$ cat src/rtl/iq_dac_spi_tx.sv
// Serialises a captured I/Q pair to a dual-channel SPI DAC: channel A frame (I), then channel B (Q).
// Optional macro DAC_LDAC_EN adds a post-frame LDAC pulse so both DAC outputs update together.
module iq_dac_spi_tx #(
   parameter int         BIT_WIDTH = 10,
   parameter int         CLK_DIV   = 2,
   parameter int         CS_GAP    = 2,
   parameter logic [3:0] CMD_A     = 4'b0011,
   parameter logic [3:0] CMD_B     = 4'b1011
) (
   input  logic                 clk_in,
   input  logic                 rst_in,
   input  logic                 en_in,
   input  logic                 sample_stb,
   input  logic [BIT_WIDTH-1:0] I_in,
   input  logic [BIT_WIDTH-1:0] Q_in,
   output logic                 busy,
   output logic                 done,
   output logic                 overrun,
   output logic                 sclk,
   output logic                 cs_n,
   output logic                 mosi,
   output logic                 ldac_n
);

   localparam int PAD   = 12 - BIT_WIDTH;
   localparam int DIV_W = (CLK_DIV > 1) ? $clog2(CLK_DIV) : 1;
   localparam int GAP_W = (CS_GAP > 1) ? $clog2(CS_GAP) : 1;
   localparam logic [DIV_W-1:0] DIV_LAST = DIV_W'(CLK_DIV - 1);
   localparam logic [GAP_W-1:0] GAP_LAST = GAP_W'(CS_GAP - 1);

`ifdef DAC_LDAC_EN
   localparam logic LDAC_IDLE = 1'b1;
`else
   localparam logic LDAC_IDLE = 1'b0;
`endif

   typedef enum logic [2:0] {
      ST_IDLE    = 3'd0,
      ST_SHIFT_A = 3'd1,
      ST_GAP_A   = 3'd2,
      ST_SHIFT_B = 3'd3,
      ST_GAP_B   = 3'd4
`ifdef DAC_LDAC_EN
      , ST_LDAC  = 3'd5
`endif
   } state_t;

   state_t           state_reg, state_next;
   logic [DIV_W-1:0] div_cnt_reg, div_cnt_next;
   logic             phase_reg, phase_next;
   logic [3:0]       bit_cnt_reg, bit_cnt_next;
   logic [GAP_W-1:0] gap_cnt_reg, gap_cnt_next;
   logic [15:0]      shift_reg, shift_next;
   logic [15:0]      q_frame_reg, q_frame_next;

   logic busy_reg, busy_next;
   logic done_reg, done_next;
   logic sclk_reg, sclk_next;
   logic cs_n_reg, cs_n_next;
   logic mosi_reg, mosi_next;
   logic ldac_n_reg, ldac_n_next;

   logic [11:0] i_data12;
   logic [11:0] q_data12;

   // Left-justify the samples into the 12-bit DAC data field, zero-filling the LSBs.
   for (genvar gi = 0; gi < 12; gi++) begin : g_pad
      if (gi >= PAD) begin : g_data
         assign i_data12[gi] = I_in[gi-PAD];
         assign q_data12[gi] = Q_in[gi-PAD];
      end else begin : g_zero
         assign i_data12[gi] = 1'b0;
         assign q_data12[gi] = 1'b0;
      end
   end

   always_ff @(posedge clk_in or negedge rst_in) begin
      if (!rst_in) begin
         state_reg   <= ST_IDLE;
         div_cnt_reg <= '0;
         phase_reg   <= 1'b0;
         bit_cnt_reg <= '0;
         gap_cnt_reg <= '0;
         shift_reg   <= '0;
         q_frame_reg <= '0;
         busy_reg    <= 1'b0;
         done_reg    <= 1'b0;
         sclk_reg    <= 1'b0;
         cs_n_reg    <= 1'b1;
         mosi_reg    <= 1'b0;
         ldac_n_reg  <= LDAC_IDLE;
      end else begin
         state_reg   <= state_next;
         div_cnt_reg <= div_cnt_next;
         phase_reg   <= phase_next;
         bit_cnt_reg <= bit_cnt_next;
         gap_cnt_reg <= gap_cnt_next;
         shift_reg   <= shift_next;
         q_frame_reg <= q_frame_next;
         busy_reg    <= busy_next;
         done_reg    <= done_next;
         sclk_reg    <= sclk_next;
         cs_n_reg    <= cs_n_next;
         mosi_reg    <= mosi_next;
         ldac_n_reg  <= ldac_n_next;
      end
   end

   always_comb begin
      state_next   = state_reg;
      div_cnt_next = div_cnt_reg;
      phase_next   = phase_reg;
      bit_cnt_next = bit_cnt_reg;
      gap_cnt_next = gap_cnt_reg;
      shift_next   = shift_reg;
      q_frame_next = q_frame_reg;
      if (!en_in) begin
         state_next   = ST_IDLE;
         div_cnt_next = '0;
         phase_next   = 1'b0;
         bit_cnt_next = '0;
         gap_cnt_next = '0;
      end else begin
         unique case (state_reg)
            ST_IDLE: begin
               if (sample_stb) begin
                  state_next   = ST_SHIFT_A;
                  shift_next   = {CMD_A, i_data12};
                  q_frame_next = {CMD_B, q_data12};
                  div_cnt_next = '0;
                  phase_next   = 1'b0;
                  bit_cnt_next = '0;
               end
            end
            ST_SHIFT_A, ST_SHIFT_B: begin
               if (div_cnt_reg == DIV_LAST) begin
                  div_cnt_next = '0;
                  if (!phase_reg) begin
                     phase_next = 1'b1;
                  end else begin
                     phase_next = 1'b0;
                     if (bit_cnt_reg == 4'd15) begin
                        state_next   = (state_reg == ST_SHIFT_A) ? ST_GAP_A : ST_GAP_B;
                        gap_cnt_next = '0;
                     end else begin
                        bit_cnt_next = bit_cnt_reg + 4'd1;
                        shift_next   = {shift_reg[14:0], 1'b0};
                     end
                  end
               end else begin
                  div_cnt_next = div_cnt_reg + DIV_W'(1);
               end
            end
            ST_GAP_A: begin
               if (gap_cnt_reg == GAP_LAST) begin
                  state_next   = ST_SHIFT_B;
                  shift_next   = q_frame_reg;
                  div_cnt_next = '0;
                  phase_next   = 1'b0;
                  bit_cnt_next = '0;
               end else begin
                  gap_cnt_next = gap_cnt_reg + GAP_W'(1);
               end
            end
            ST_GAP_B: begin
               if (gap_cnt_reg == GAP_LAST) begin
`ifdef DAC_LDAC_EN
                  state_next   = ST_LDAC;
                  div_cnt_next = '0;
`else
                  state_next   = ST_IDLE;
`endif
               end else begin
                  gap_cnt_next = gap_cnt_reg + GAP_W'(1);
               end
            end
`ifdef DAC_LDAC_EN
            ST_LDAC: begin
               if (div_cnt_reg == DIV_LAST) begin
                  state_next = ST_IDLE;
               end else begin
                  div_cnt_next = div_cnt_reg + DIV_W'(1);
               end
            end
`endif
            default: state_next = ST_IDLE;
         endcase
      end
   end

   // Outputs are registered from the next-state view so they align with the state they describe.
   always_comb begin
      busy_next   = (state_next != ST_IDLE);
      done_next   = en_in && (state_reg != ST_IDLE) && (state_next == ST_IDLE);
      sclk_next   = 1'b0;
      cs_n_next   = 1'b1;
      mosi_next   = 1'b0;
      ldac_n_next = LDAC_IDLE;
      case (state_next)
         ST_SHIFT_A, ST_SHIFT_B: begin
            cs_n_next = 1'b0;
            sclk_next = phase_next;
            mosi_next = shift_next[15];
         end
`ifdef DAC_LDAC_EN
         ST_LDAC: ldac_n_next = 1'b0;
`endif
         default: ;
      endcase
   end

   assign busy    = busy_reg;
   assign done    = done_reg;
   assign sclk    = sclk_reg;
   assign cs_n    = cs_n_reg;
   assign mosi    = mosi_reg;
   assign ldac_n  = ldac_n_reg;
   // A strobe that cannot be taken is flagged in the same cycle it arrives.
   assign overrun = sample_stb & en_in & busy_reg;

endmodule

$ cat config.mk
export PLATFORM = ihp-sg13g2
export DESIGN_NAME = iq_dac_spi_tx
export DESIGN_NICKNAME = d
export VERILOG_FILES = /design/src/rtl/iq_dac_spi_tx.sv
export SDC_FILE = /design/constraint.sdc
export NUM_CORES = 1
export LEC_CHECK = 0
export ABC_AREA = 1
export BUFFER_PORTS_ARGS = -buffer_cell sg13g2_buf_2
export CAP_MARGIN = 40
export CORE_ASPECT_RATIO = 0.9
export CORE_MARGIN = 22
export CORE_UTILIZATION = 40
export DETAILED_ROUTE_END_ITERATION = 16
export PLACE_DENSITY = 0.64
export SYNTH_ARGS = -nofsm -noshare
export SYNTH_HDL_FRONTEND = slang
export SYNTH_SLANG_ARGS = --single-unit
$ cat constraint.sdc
create_clock -name clk_in -period 2.1 [get_ports clk_in]
set_clock_uncertainty 0.2 [all_clocks]
set_input_delay 0.315 -clock clk_in [delete_from_list [all_inputs] [get_ports clk_in]]
set_output_delay 0.315 -clock clk_in [all_outputs]
set_load 0.005 [all_outputs]
==> run metrics, run 1 <==
outcome completed; Worst Max-Slew Pin Slew 0.2227 ns; Congestion Overflow GR 0; Most used DFF post-synth dfrbpq_1; mux cell area share after synthesis 0.05052; GR Util Metal2 0.1072; worst-path maximum fanout 8; vias per cell 5.926; clock power share 0.191; Hold WS 0.08352 ns; slew margin rel. 0.9112; vias in the first global route 1583; Multi-input gate area 1339 um^2; DRC Markers 0; Hold-fix buffers, CTS 0; RSZ-0062 raised after global routing false; Startpoint Class flip-flop; Power Density 415.8 nW/um^2; Min-Delay Path Class in2reg; H-tree Lvls 3; maximum vdd ir drop 3.112 mV; Storage cell area 1960 um^2; Routed Antenna Nets 0; syn_area_per_cell 16.79 um^2; first-pass GRT wire length 9316 um; core area 8638 um^2; Synthesized Nets 238; setup TNS 0 ns; P_sw 0.2680 mW; CP Capture Type flip-flop; Netlist Area Pre-Place 3593 um^2; DIE AREA 19270 um^2; critical path data arrival time 1.35 ns; ant diodes 0; Routed WL 5898 um; DP HPWL 4683 um; CP Class reg2reg; CTS max path bufs 2; final setup fails 0; starting density of the core 0.4159; most common cell after layout, fill and taps aside dfrbpq_1; largest family of logic cells by synthesized area simple AND/OR/NAND/NOR gates; CTS tree done; LEAKAGE 307.3 nW; Crit path largest cell delay 0.24 ns; Metal4 GRT Util 0; CP Buf/Inv Count 2; Buffers on Ports 29; number of I/O pins 31; Die X 143.9 um; Slew Viols, Final 0; Global Route Usage Sum 0.04494; Max-Cap Viols 0; share of cells above drive strength 1 0.2296; routability congestion estimate 0.4936; Gate power share 0.089; Layout fillers 532; max reg flops 14; Sw Share 0.1628; Internal 1.378 mW; P&R area growth vs syn 10.20%; Worst Path Required 1.99 ns; xor/xnor share of the synthesized area 0; part of the cycle the worst path needs 0.6957; min Tclk post-route 1.461 ns; vias 1523; Distinct cells, synth 25; post-CTS resize count 0; Detailed Route Iter0 Violations 45; final hold vios 0; DR pass1 iterations 3; clock root buffer buf_4; die height 133.9 um; grt peak-use layer Metal2; WL/cell 22.95 um; Tap Count 0; TritonCTS Buffers 9; Mapped Cells 214; YS warnings 1; Worst-path clk slew 0.04 ns; # rows 23; initial antenna violation count 0; flip-flop and latch count after synthesis 40; later-pin clock latency in the skew report 0.22 ns; post-synthesis sequential area ratio 0.5456; most frequent cells in the layout dfrbpq_1 (40), nand2_1 (39), buf_2 (30); post-synthesis simple-gate area fraction 0.2026; achievable frequency 684.4 MHz; Metal3 Usage GRT 0.07589; Sequential Power Share 0.720; pins over their fanout limit 0; Compound-Gate Fraction of Synth Area 0.1195; delay-heaviest family, CP simple AND/OR/NAND/NOR gates; post-CTS setup buffers 0; Final Util 0.4583; worst path cell trace nor3_1, nand2_1, o21ai_1, nor2_2, nand2_2, buf_2, buf_1, nor2b_1, a22oi_1; pin count of the biggest net entering global routing 9; CTS sink count 40; Final nets 283; Slowest-stage cell, CP dfrbpq_1
==> metal layers <==
layer   wire [um]  up-vias  share of wire
Metal1          -      820              -
Metal2       3043      699           0.52
Metal3       2838        4           0.48
Metal4         15        0         0.0025
Metal5          0        -              0
==> path summary, 6_finish.rpt <==
check | startpoint | to | slack [ns] | depth (start not counted)
max | state_reg[2]$_DFF_PN0_ | shift_reg[7]$_DFFE_PN0P_ | 0.64 | 9
min | Q_in[2] | q_frame_reg[4]$_DFFE_PN0P_ | 0.08 | 2
max reg2reg | state_reg[2]$_DFF_PN0_ | shift_reg[7]$_DFFE_PN0P_ | 0.64 | 9
min reg2reg | shift_reg[13]$_DFFE_PN0P_ | shift_reg[13]$_DFFE_PN0P_ | 0.10 | 2
max in group asynchronous | rst_in | q_frame_reg[7]$_DFFE_PN0P_ | 1.27 | 2
min in group asynchronous | rst_in | bit_cnt_reg[2]$_DFFE_PN0P_ | 0.14 | 1
==> synth_stat cells (5+ instances only) <==
cell       n  share of area
dfrbpq_1  40           0.55
nand3_1    6          0.015
o21ai_1   14          0.035
inv_1     24          0.036
a21oi_1    5          0.013
a22oi_1   20          0.060
nor2_1    12          0.024
nor2b_1   10          0.025
nand2_1   39          0.079
nor2_2     8          0.024
mux2_1    10          0.051
nand2_2    6          0.018
==> cell families (layout without fill, tap and decap cells) <==
| kind of cell | after synthesis | in the layout |
|---|---|---|
| muxes | 10 | 10 |
| and+or+nand+nor | 86 | 86 |
| buffers and inverters | 35 | 78 |
| other | 1 | 1 |
| DFF | 40 | 40 |
| AOI/OAI and AO/OA | 42 | 42 |
==> through the flow <==
step | setup WS [ns] | area [um^2] | std cells | total power, mW
6_report | 0.6390 | 3959 | 257 | 1.646
5_1_grt | 0.5335 | 3959 | 257 | 1.706
3_5_place_dp | 0.6178 | 3828 | 248 | 1.345
4_1_cts | 0.6424 | 3959 | 257 | 1.656
3_3_place_gp | 0.6479 | 3828 | 248 | 1.340
2_1_floorplan | 0.9197 | 3593 | 214 | 1.290
==> cell type report <==
class / instances / share of cell area
flip-flops and latches: 40 / 0.4950
repair buffers: 41 / 0.08891
inverters: 28 / 0.04308
clock buffers: 9 / 0.03300
multi-input cells: 138 / 0.3382
tie cells: 1 / 0.001833
==> power groups by stage <==
stage	Sequential, mW	Clock [mW]	Combinational [mW]
after detailed placement	1.20	0	0.146
after CTS	1.19	0.322	0.146
after floorplan	1.19	0	0.105
final	1.19	0.315	0.146
after global routing	1.19	0.351	0.162
after global placement	1.20	0	0.142
No activity file was read; power rests on OpenSTA's default activity.
==> run 2: changes to the inputs <==
PLACE_DENSITY = 0.67   (was 0.64)
clock period = 1.2 ns   (was 2.1 ns; I/O delays follow)
==> run 2 against run 1 <==
Compared with the run above: final cell count increased by 18%; non-clock buffer count increased by 46; die area unchanged; register-to-register slack got worse by 0.62 ns; via count increased by 10%; critical path depth unchanged; design area increased by 15%; sequential power increased by 75%; global-route usage increased by 0.43 points; largest cell class unchanged; critical path type unchanged; setup slack got worse by 0.62 ns; clock power increased by 75%; highest routed layer unchanged.
==> run metrics, run 2 (same netlist as run 1, synthesis figures left out) <==
outcome completed; Tap Count 0 (unchanged); achievable frequency 847.7 MHz (+24%); Congestion Overflow GR 0 (unchanged); Power Density 648.0 nW/um^2 (+56%); CTS sink count 40 (unchanged); vias in the first global route 1737 (+9.7%); Min-Delay Path Class in2reg; Slowest-stage cell, CP dfrbpq_2; LEAKAGE 284.1 nW (-7.6%); Sequential Power Share 0.703 (-0.017); first-pass GRT wire length 10380 um (+11%); DRC Markers 0 (unchanged); Crit path largest cell delay 0.22 ns (-0.02 ns); Die X 143.9 um (unchanged); starting density of the core 0.4159 (unchanged); slew margin rel. 0.9144 (+0.003270); TritonCTS Buffers 9 (unchanged); Worst-path clk slew 0.04 ns (about the same); DP HPWL 4826 um (+3.0%); P&R area growth vs syn 27.02%; Startpoint Class flip-flop; ant diodes 0 (unchanged); CTS max path bufs 2 (unchanged); Routed Antenna Nets 0 (unchanged); GR Util Metal2 0.1262 (+0.01900); Gate power share 0.110 (+0.021); Routed WL 6485 um (+10%); final worst-path setup slack 0.02035 ns (-0.6186 ns); Worst Path Required 1.10 ns (-0.89 ns); CP Class reg2reg; dpl cells 270 (+8.9%); final hold vios 0 (unchanged); CTS tree done; Detailed Route Iter0 Violations 76 (+69%); RSZ-0062 raised after global routing true; P_sw 0.4864 mW (+82%); later-pin clock latency in the skew report 0.22 ns (about the same); Metal4 GRT Util 0 (unchanged); Metal3 Usage GRT 0.07646 (+0.0005650); CP Capture Type flip-flop; Sw Share 0.1645 (+0.001686); share of cells above drive strength 1 0.3003 (+0.07076); routability congestion estimate 0.4943 (+0.14%); grt peak-use layer Metal2; number of I/O pins 31 (unchanged); Worst Max-Slew Pin Slew 0.2145 ns (-0.008197 ns); pin count of the biggest net entering global routing 9 (unchanged); maximum vdd ir drop 6.366 mV (+100%); initial antenna violation count 0 (unchanged); DR pass1 iterations 4 (+1); die height 133.9 um (unchanged); WL/cell 21.40 um (-6.7%); final non-filler cell total 303 (+18%); most common cell after layout, fill and taps aside buf_2; Slew Viols, Final 0 (unchanged); Global Route Usage Sum 0.04926 (+0.004318); Internal 2.470 mW (+79%); clock power share 0.186 (-0.005); Buffers on Ports 29 (unchanged); critical path data arrival time 1.08 ns (-0.27 ns); min Tclk post-route 1.180 ns (-0.2814 ns); part of the cycle the worst path needs 0.9830 (+0.2873); core area 8638 um^2 (unchanged); vias per cell 5.545 (-6.4%); most frequent cells in the layout buf_2 (40), dfrbpq_1 (34), nand2_1 (32); H-tree Lvls 3 (unchanged); pins over their fanout limit 0 (unchanged); clock root buffer buf_4; vias 1680 (+10%); Final Util 0.5283 (+0.06994); pre-CTS setup slack -0.03320 ns (-0.6510 ns); Final nets 329 (+16%); final setup fails 0 (unchanged); Max-Cap Viols 0 (unchanged); DIE AREA 19270 um^2 (unchanged); max reg flops 14 (unchanged); worst path cell trace inv_4, nor2_2, inv_4, o21ai_1, nor2_2, nand2_2, buf_2, nor2b_1, a22oi_1; worst-path maximum fanout 7 (-1); # rows 23 (unchanged)
[run 2: area by class of cell]
type | instances | area (um^2)
Clock buffer | 9 | 130.6
Fill cell | 485 | 4075
Inverter | 28 | 172.4
Multi-Input combinational cell | 138 | 1379
Sequential cell | 40 | 1970
Tie cell | 1 | 7.258
Timing Repair Buffer | 87 | 903.6
[run 2: per-stage QoR]
step | area [um^2] | hold slack [ns] | power [mW] | setup TNS [ns]
6_report | 4563 | 0.05070 | 2.957 | 0
5_1_grt | 4563 | 0.02755 | 3.071 | -1.038
4_1_cts | 4434 | 0.03884 | 2.956 | 0
3_5_place_dp | 4026 | 0.08459 | 2.371 | -0.1863
3_3_place_gp | 4026 | 0.08463 | 2.362 | 0
2_1_floorplan | 3593 | 0.06690 | 2.258 | 0
[run 2: power groups by stage]
stage               logic, mW  registers, mW  clock network (mW)
finish                  0.326           2.08               0.551
global placement        0.269           2.09                   0
detailed placement      0.275           2.10                   0
global route            0.359           2.09               0.619
floorplan               0.184           2.07                   0
CTS                     0.308           2.08               0.569
[run 2: per-layer routing]
metal / part of all wire / wire (um) / vias up
Metal4: 0.023 / 151 / 0
Metal3: 0.44 / 2832 / 26
Metal2: 0.54 / 3501 / 735
Metal1: - / - / 919
Metal5: 0 / 0 / -
[run 2: critical path, delay by kind of cell (launching register included)]
kind                   cells  cell delay [ns]
AND/OR/NAND/NOR            4             0.26
flip-flops                 1             0.22
buffers and inverters      3             0.21
AO/OA/AOI/OAI              2             0.17
[run 2: final timing paths]
kind | start | end | slack, ns | depth (start not counted)
min in group asynchronous | rst_in | state_reg[1]$_DFF_PN0_ | 0.34 | 2
min | en_in | div_cnt_reg$_DFFE_PN0P_ | 0.05 | 5
min reg2reg | shift_reg[7]$_DFFE_PN0P_ | shift_reg[7]$_DFFE_PN0P_ | 0.10 | 2
max in group asynchronous | rst_in | shift_reg[9]$_DFFE_PN0P_ | 0.13 | 4
max | state_reg[0]$_DFF_PN0_ | shift_reg[7]$_DFFE_PN0P_ | 0.02 | 9
max reg2reg | state_reg[0]$_DFF_PN0_ | shift_reg[7]$_DFFE_PN0P_ | 0.02 | 9
[run 2: repair_timing]
item	CTS	global route
pin swaps	6	14
hold buffers	13	0
setup buffers	2	9
endpoints found under the setup margin	15	23
endpoints found under the hold margin	17	0
resized for setup	9	18
==> run 3: changes to the inputs <==
BUFFER_PORTS_ARGS = -buffer_cell sg13g2_buf_4   (was -buffer_cell sg13g2_buf_2)
==> run 3 against run 2 <==
Compared with the run above: the run now ends with setup timing unresolved; non-clock buffer count rose by 8; setup slack got worse by 0.030 ns; total power rose by 0.86%; sequential power barely moved; utilization rose by 2.2 points; largest cell class unchanged; clock power rose by 1%.
==> run metrics, run 3 (same netlist as run 1, synthesis figures left out) <==
outcome finished with violations; failing checks setup timing; min-delay src I_in[0]; vias 1690 (+0.60%); slew margin rel. 0.9164 (+0.001933); final non-filler cell total 311 (+2.6%); clock power share 0.187 (about the same); P&R area growth vs syn 32.42%; CP Buf/Inv Count 2 (-1); pins over their fanout limit 0 (unchanged); FF-to-FF path depth 10 (+1); vias per cell 5.434 (-2.0%); clock root buffer buf_4; Sequential Power Share 0.697 (-0.006); dpl cells 277 (+2.6%); maximum vdd ir drop 6.339 mV (-0.43%); final worst-path setup slack -0.009329 ns (-0.02967 ns); Power Density 626.9 nW/um^2 (-3.3%); CP Capture Type flip-flop; # rows 23 (unchanged); Internal 2.488 mW (+0.71%); Die X 143.9 um (unchanged); first-pass GRT wire length 10400 um (+0.20%); pin count of the biggest net entering global routing 9 (unchanged); hold path cells 3 (-2); most frequent cells in the layout buf_4 (43), buf_1 (41), dfrbpq_1 (34); part of the cycle the worst path needs 1.008 (+0.02473); Sw Share 0.1657 (+0.001170); Worst-path clk slew 0.04 ns (about the same); LEAKAGE 275.3 nW (-3.1%); Final Util 0.5507 (+0.02248); max reg flops 14 (unchanged); final setup fails 2 (+2); R2R setup slack -0.009 ns (-0.03 ns); Max-Cap Viols 0 (unchanged); starting density of the core 0.4159 (unchanged); core area 8638 um^2 (unchanged); RSZ-0062 raised after global routing true; fin area 4757 um^2 (+4.3%); routability congestion estimate 0.4939 (about the same); DP HPWL 4870 um (+0.93%); Congestion Overflow GR 0 (unchanged); CTS max path bufs 2 (unchanged); CTS sink count 40 (unchanged); die height 133.9 um (unchanged); Hold WS 0.01948 ns (-0.03122 ns); Worst Path Required 1.10 ns (about the same); worst-path maximum fanout 7 (unchanged); number of I/O pins 31 (unchanged); most common cell after layout, fill and taps aside buf_4; Slowest-stage cell, CP dfrbpq_2; Min-Delay Path Class in2reg; CTS tree done; Detailed Route Iter0 Violations 90 (+18%); P_sw 0.4941 mW (+1.6%); Routed WL 6412 um (-1.1%); Startpoint Class flip-flop; Detail Route Metal3 WL 2905 um (+2.6%); Buffers on Ports 29 (unchanged); Tap Count 0 (unchanged); TritonCTS Buffers 9 (unchanged); later-pin clock latency in the skew report 0.23 ns (about the same); Crit Reg-Reg Endpoint shift_reg[11]$_DFFE_PN0P_; share of cells above drive strength 1 0.3055 (+0.005136); initial antenna violation count 0 (unchanged); RR Startpoint bit_cnt_reg[1]$_DFFE_PN0P_; Global Route Usage Sum 0.04963 (+0.0003732); vias in the first global route 1827 (+5.2%); worst path cell trace nand2_2, nor2_2, nand2_2, nor2_2, nor2_2, nand2_2, buf_2, buf_1, nor2b_1, a22oi_1; final hold vios 0 (unchanged); DR pass1 iterations 4 (unchanged); delay-heaviest family, CP simple AND/OR/NAND/NOR gates; CP Class reg2reg; DRC Markers 0 (unchanged); WL/cell 20.62 um (-3.7%); Final nets 337 (+2.4%); ant diodes 0 (unchanged); Gate power share 0.116 (+0.006); routed wl Metal4 83 um (-45%); Crit path largest cell delay 0.20 ns (-0.02 ns); Worst Max-Slew Pin Slew 0.2097 ns (-0.004847 ns); worst hold endpoint shift_reg[2]$_DFFE_PN0P_; min Tclk post-route 1.209 ns (+0.02967 ns); DIE AREA 19270 um^2 (unchanged); Design Power 2.982 mW (+0.86%); H-tree Lvls 3 (unchanged); dpl cell area 4220 um^2 (+4.8%); Slew Viols, Final 0 (unchanged); critical path data arrival time 1.11 ns (+0.03 ns); achievable frequency 826.9 MHz (-2.5%); Routed Antenna Nets 0 (unchanged); wl on Metal2 3416 um (-2.4%)
## run 3: changes by cell type in the layout (fill, tap and decap cells not counted), moves of 4 or more
cell | previous run | this run
buf_1 | 29 | 41
buf_2 | 40 | 7
buf_8 | 5 | 1
buf_4 | 9 | 43
## run 3: metrics by stage
step / setup TNS [ns] / setup slack (ns)
floorplan: 0 / 0.05031
global placement: -0.1523 / -0.02572
detailed placement: -0.2443 / -0.04040
CTS: 0 / 0.002519
global route: -1.402 / -0.1083
finish: -0.01089 / -0.009329
## run 3: repair_timing
item,in CTS,in global routing
hold endpoints to repair,14,0
pin swaps,2,12
setup endpoints to repair,15,23
hold buffers,12,0
cloned,0,0
resized for setup,6,27
setup buffers,8,5
## run 3: layout make-up
cell class,count,area (um^2)
flip-flops and latches,40,1970
multi-input cells,138,1399
repair buffers,95,1074
clock buffers,9,130.6
fillers,474,3881
tie cells,1,7.258
inverters,28,176.0
## run 3: metal layers
metal	part of all wire	track usage	vias to the layer above
Metal2	0.53	0.1213	735
Metal1	-	-	933
Metal3	0.45	0.08154	20
Metal4	0.013	0	2
Metal5	0.00094	0	-
## run 3: how the worst max path moves through the flow
| stage | from | end | slack (ns) | cells after the start |
|---|---|---|---|---|
| after global placement | state_reg[2]$_DFF_PN0_ | shift_reg[10]$_DFFE_PN0P_ | -0.03 | 8 |
| after floorplan | state_reg[2]$_DFF_PN0_ | shift_reg[10]$_DFFE_PN0P_ | 0.05 | 8 |
| after detailed placement | state_reg[2]$_DFF_PN0_ | shift_reg[10]$_DFFE_PN0P_ | -0.04 | 8 |
| after CTS | state_reg[2]$_DFF_PN0_ | shift_reg[10]$_DFFE_PN0P_ | 0.003 | 8 |
| after global routing | bit_cnt_reg[1]$_DFFE_PN0P_ | shift_reg[2]$_DFFE_PN0P_ | -0.11 | 9 |
| final | bit_cnt_reg[1]$_DFFE_PN0P_ | shift_reg[11]$_DFFE_PN0P_ | -0.009 | 10 |
## run 3: worst reg2reg max path, stage delays in order (launching register included)
cell      delay [ns]
dfrbpq_2        0.20
nand2_2         0.08
nor2_2          0.07
nand2_2         0.09
nor2_2          0.08
nor2_2          0.04
nand2_2         0.07
buf_2           0.09
buf_1           0.06
nor2b_1         0.03
a22oi_1         0.06
## run 3: power groups by stage
stage,clock network [mW],registers (mW),logic (mW)
floorplan,0,2.07,0.184
finish,0.559,2.08,0.345
global placement,0,2.10,0.287
detailed placement,0,2.10,0.290
CTS,0.578,2.08,0.323
global route,0.617,2.09,0.381
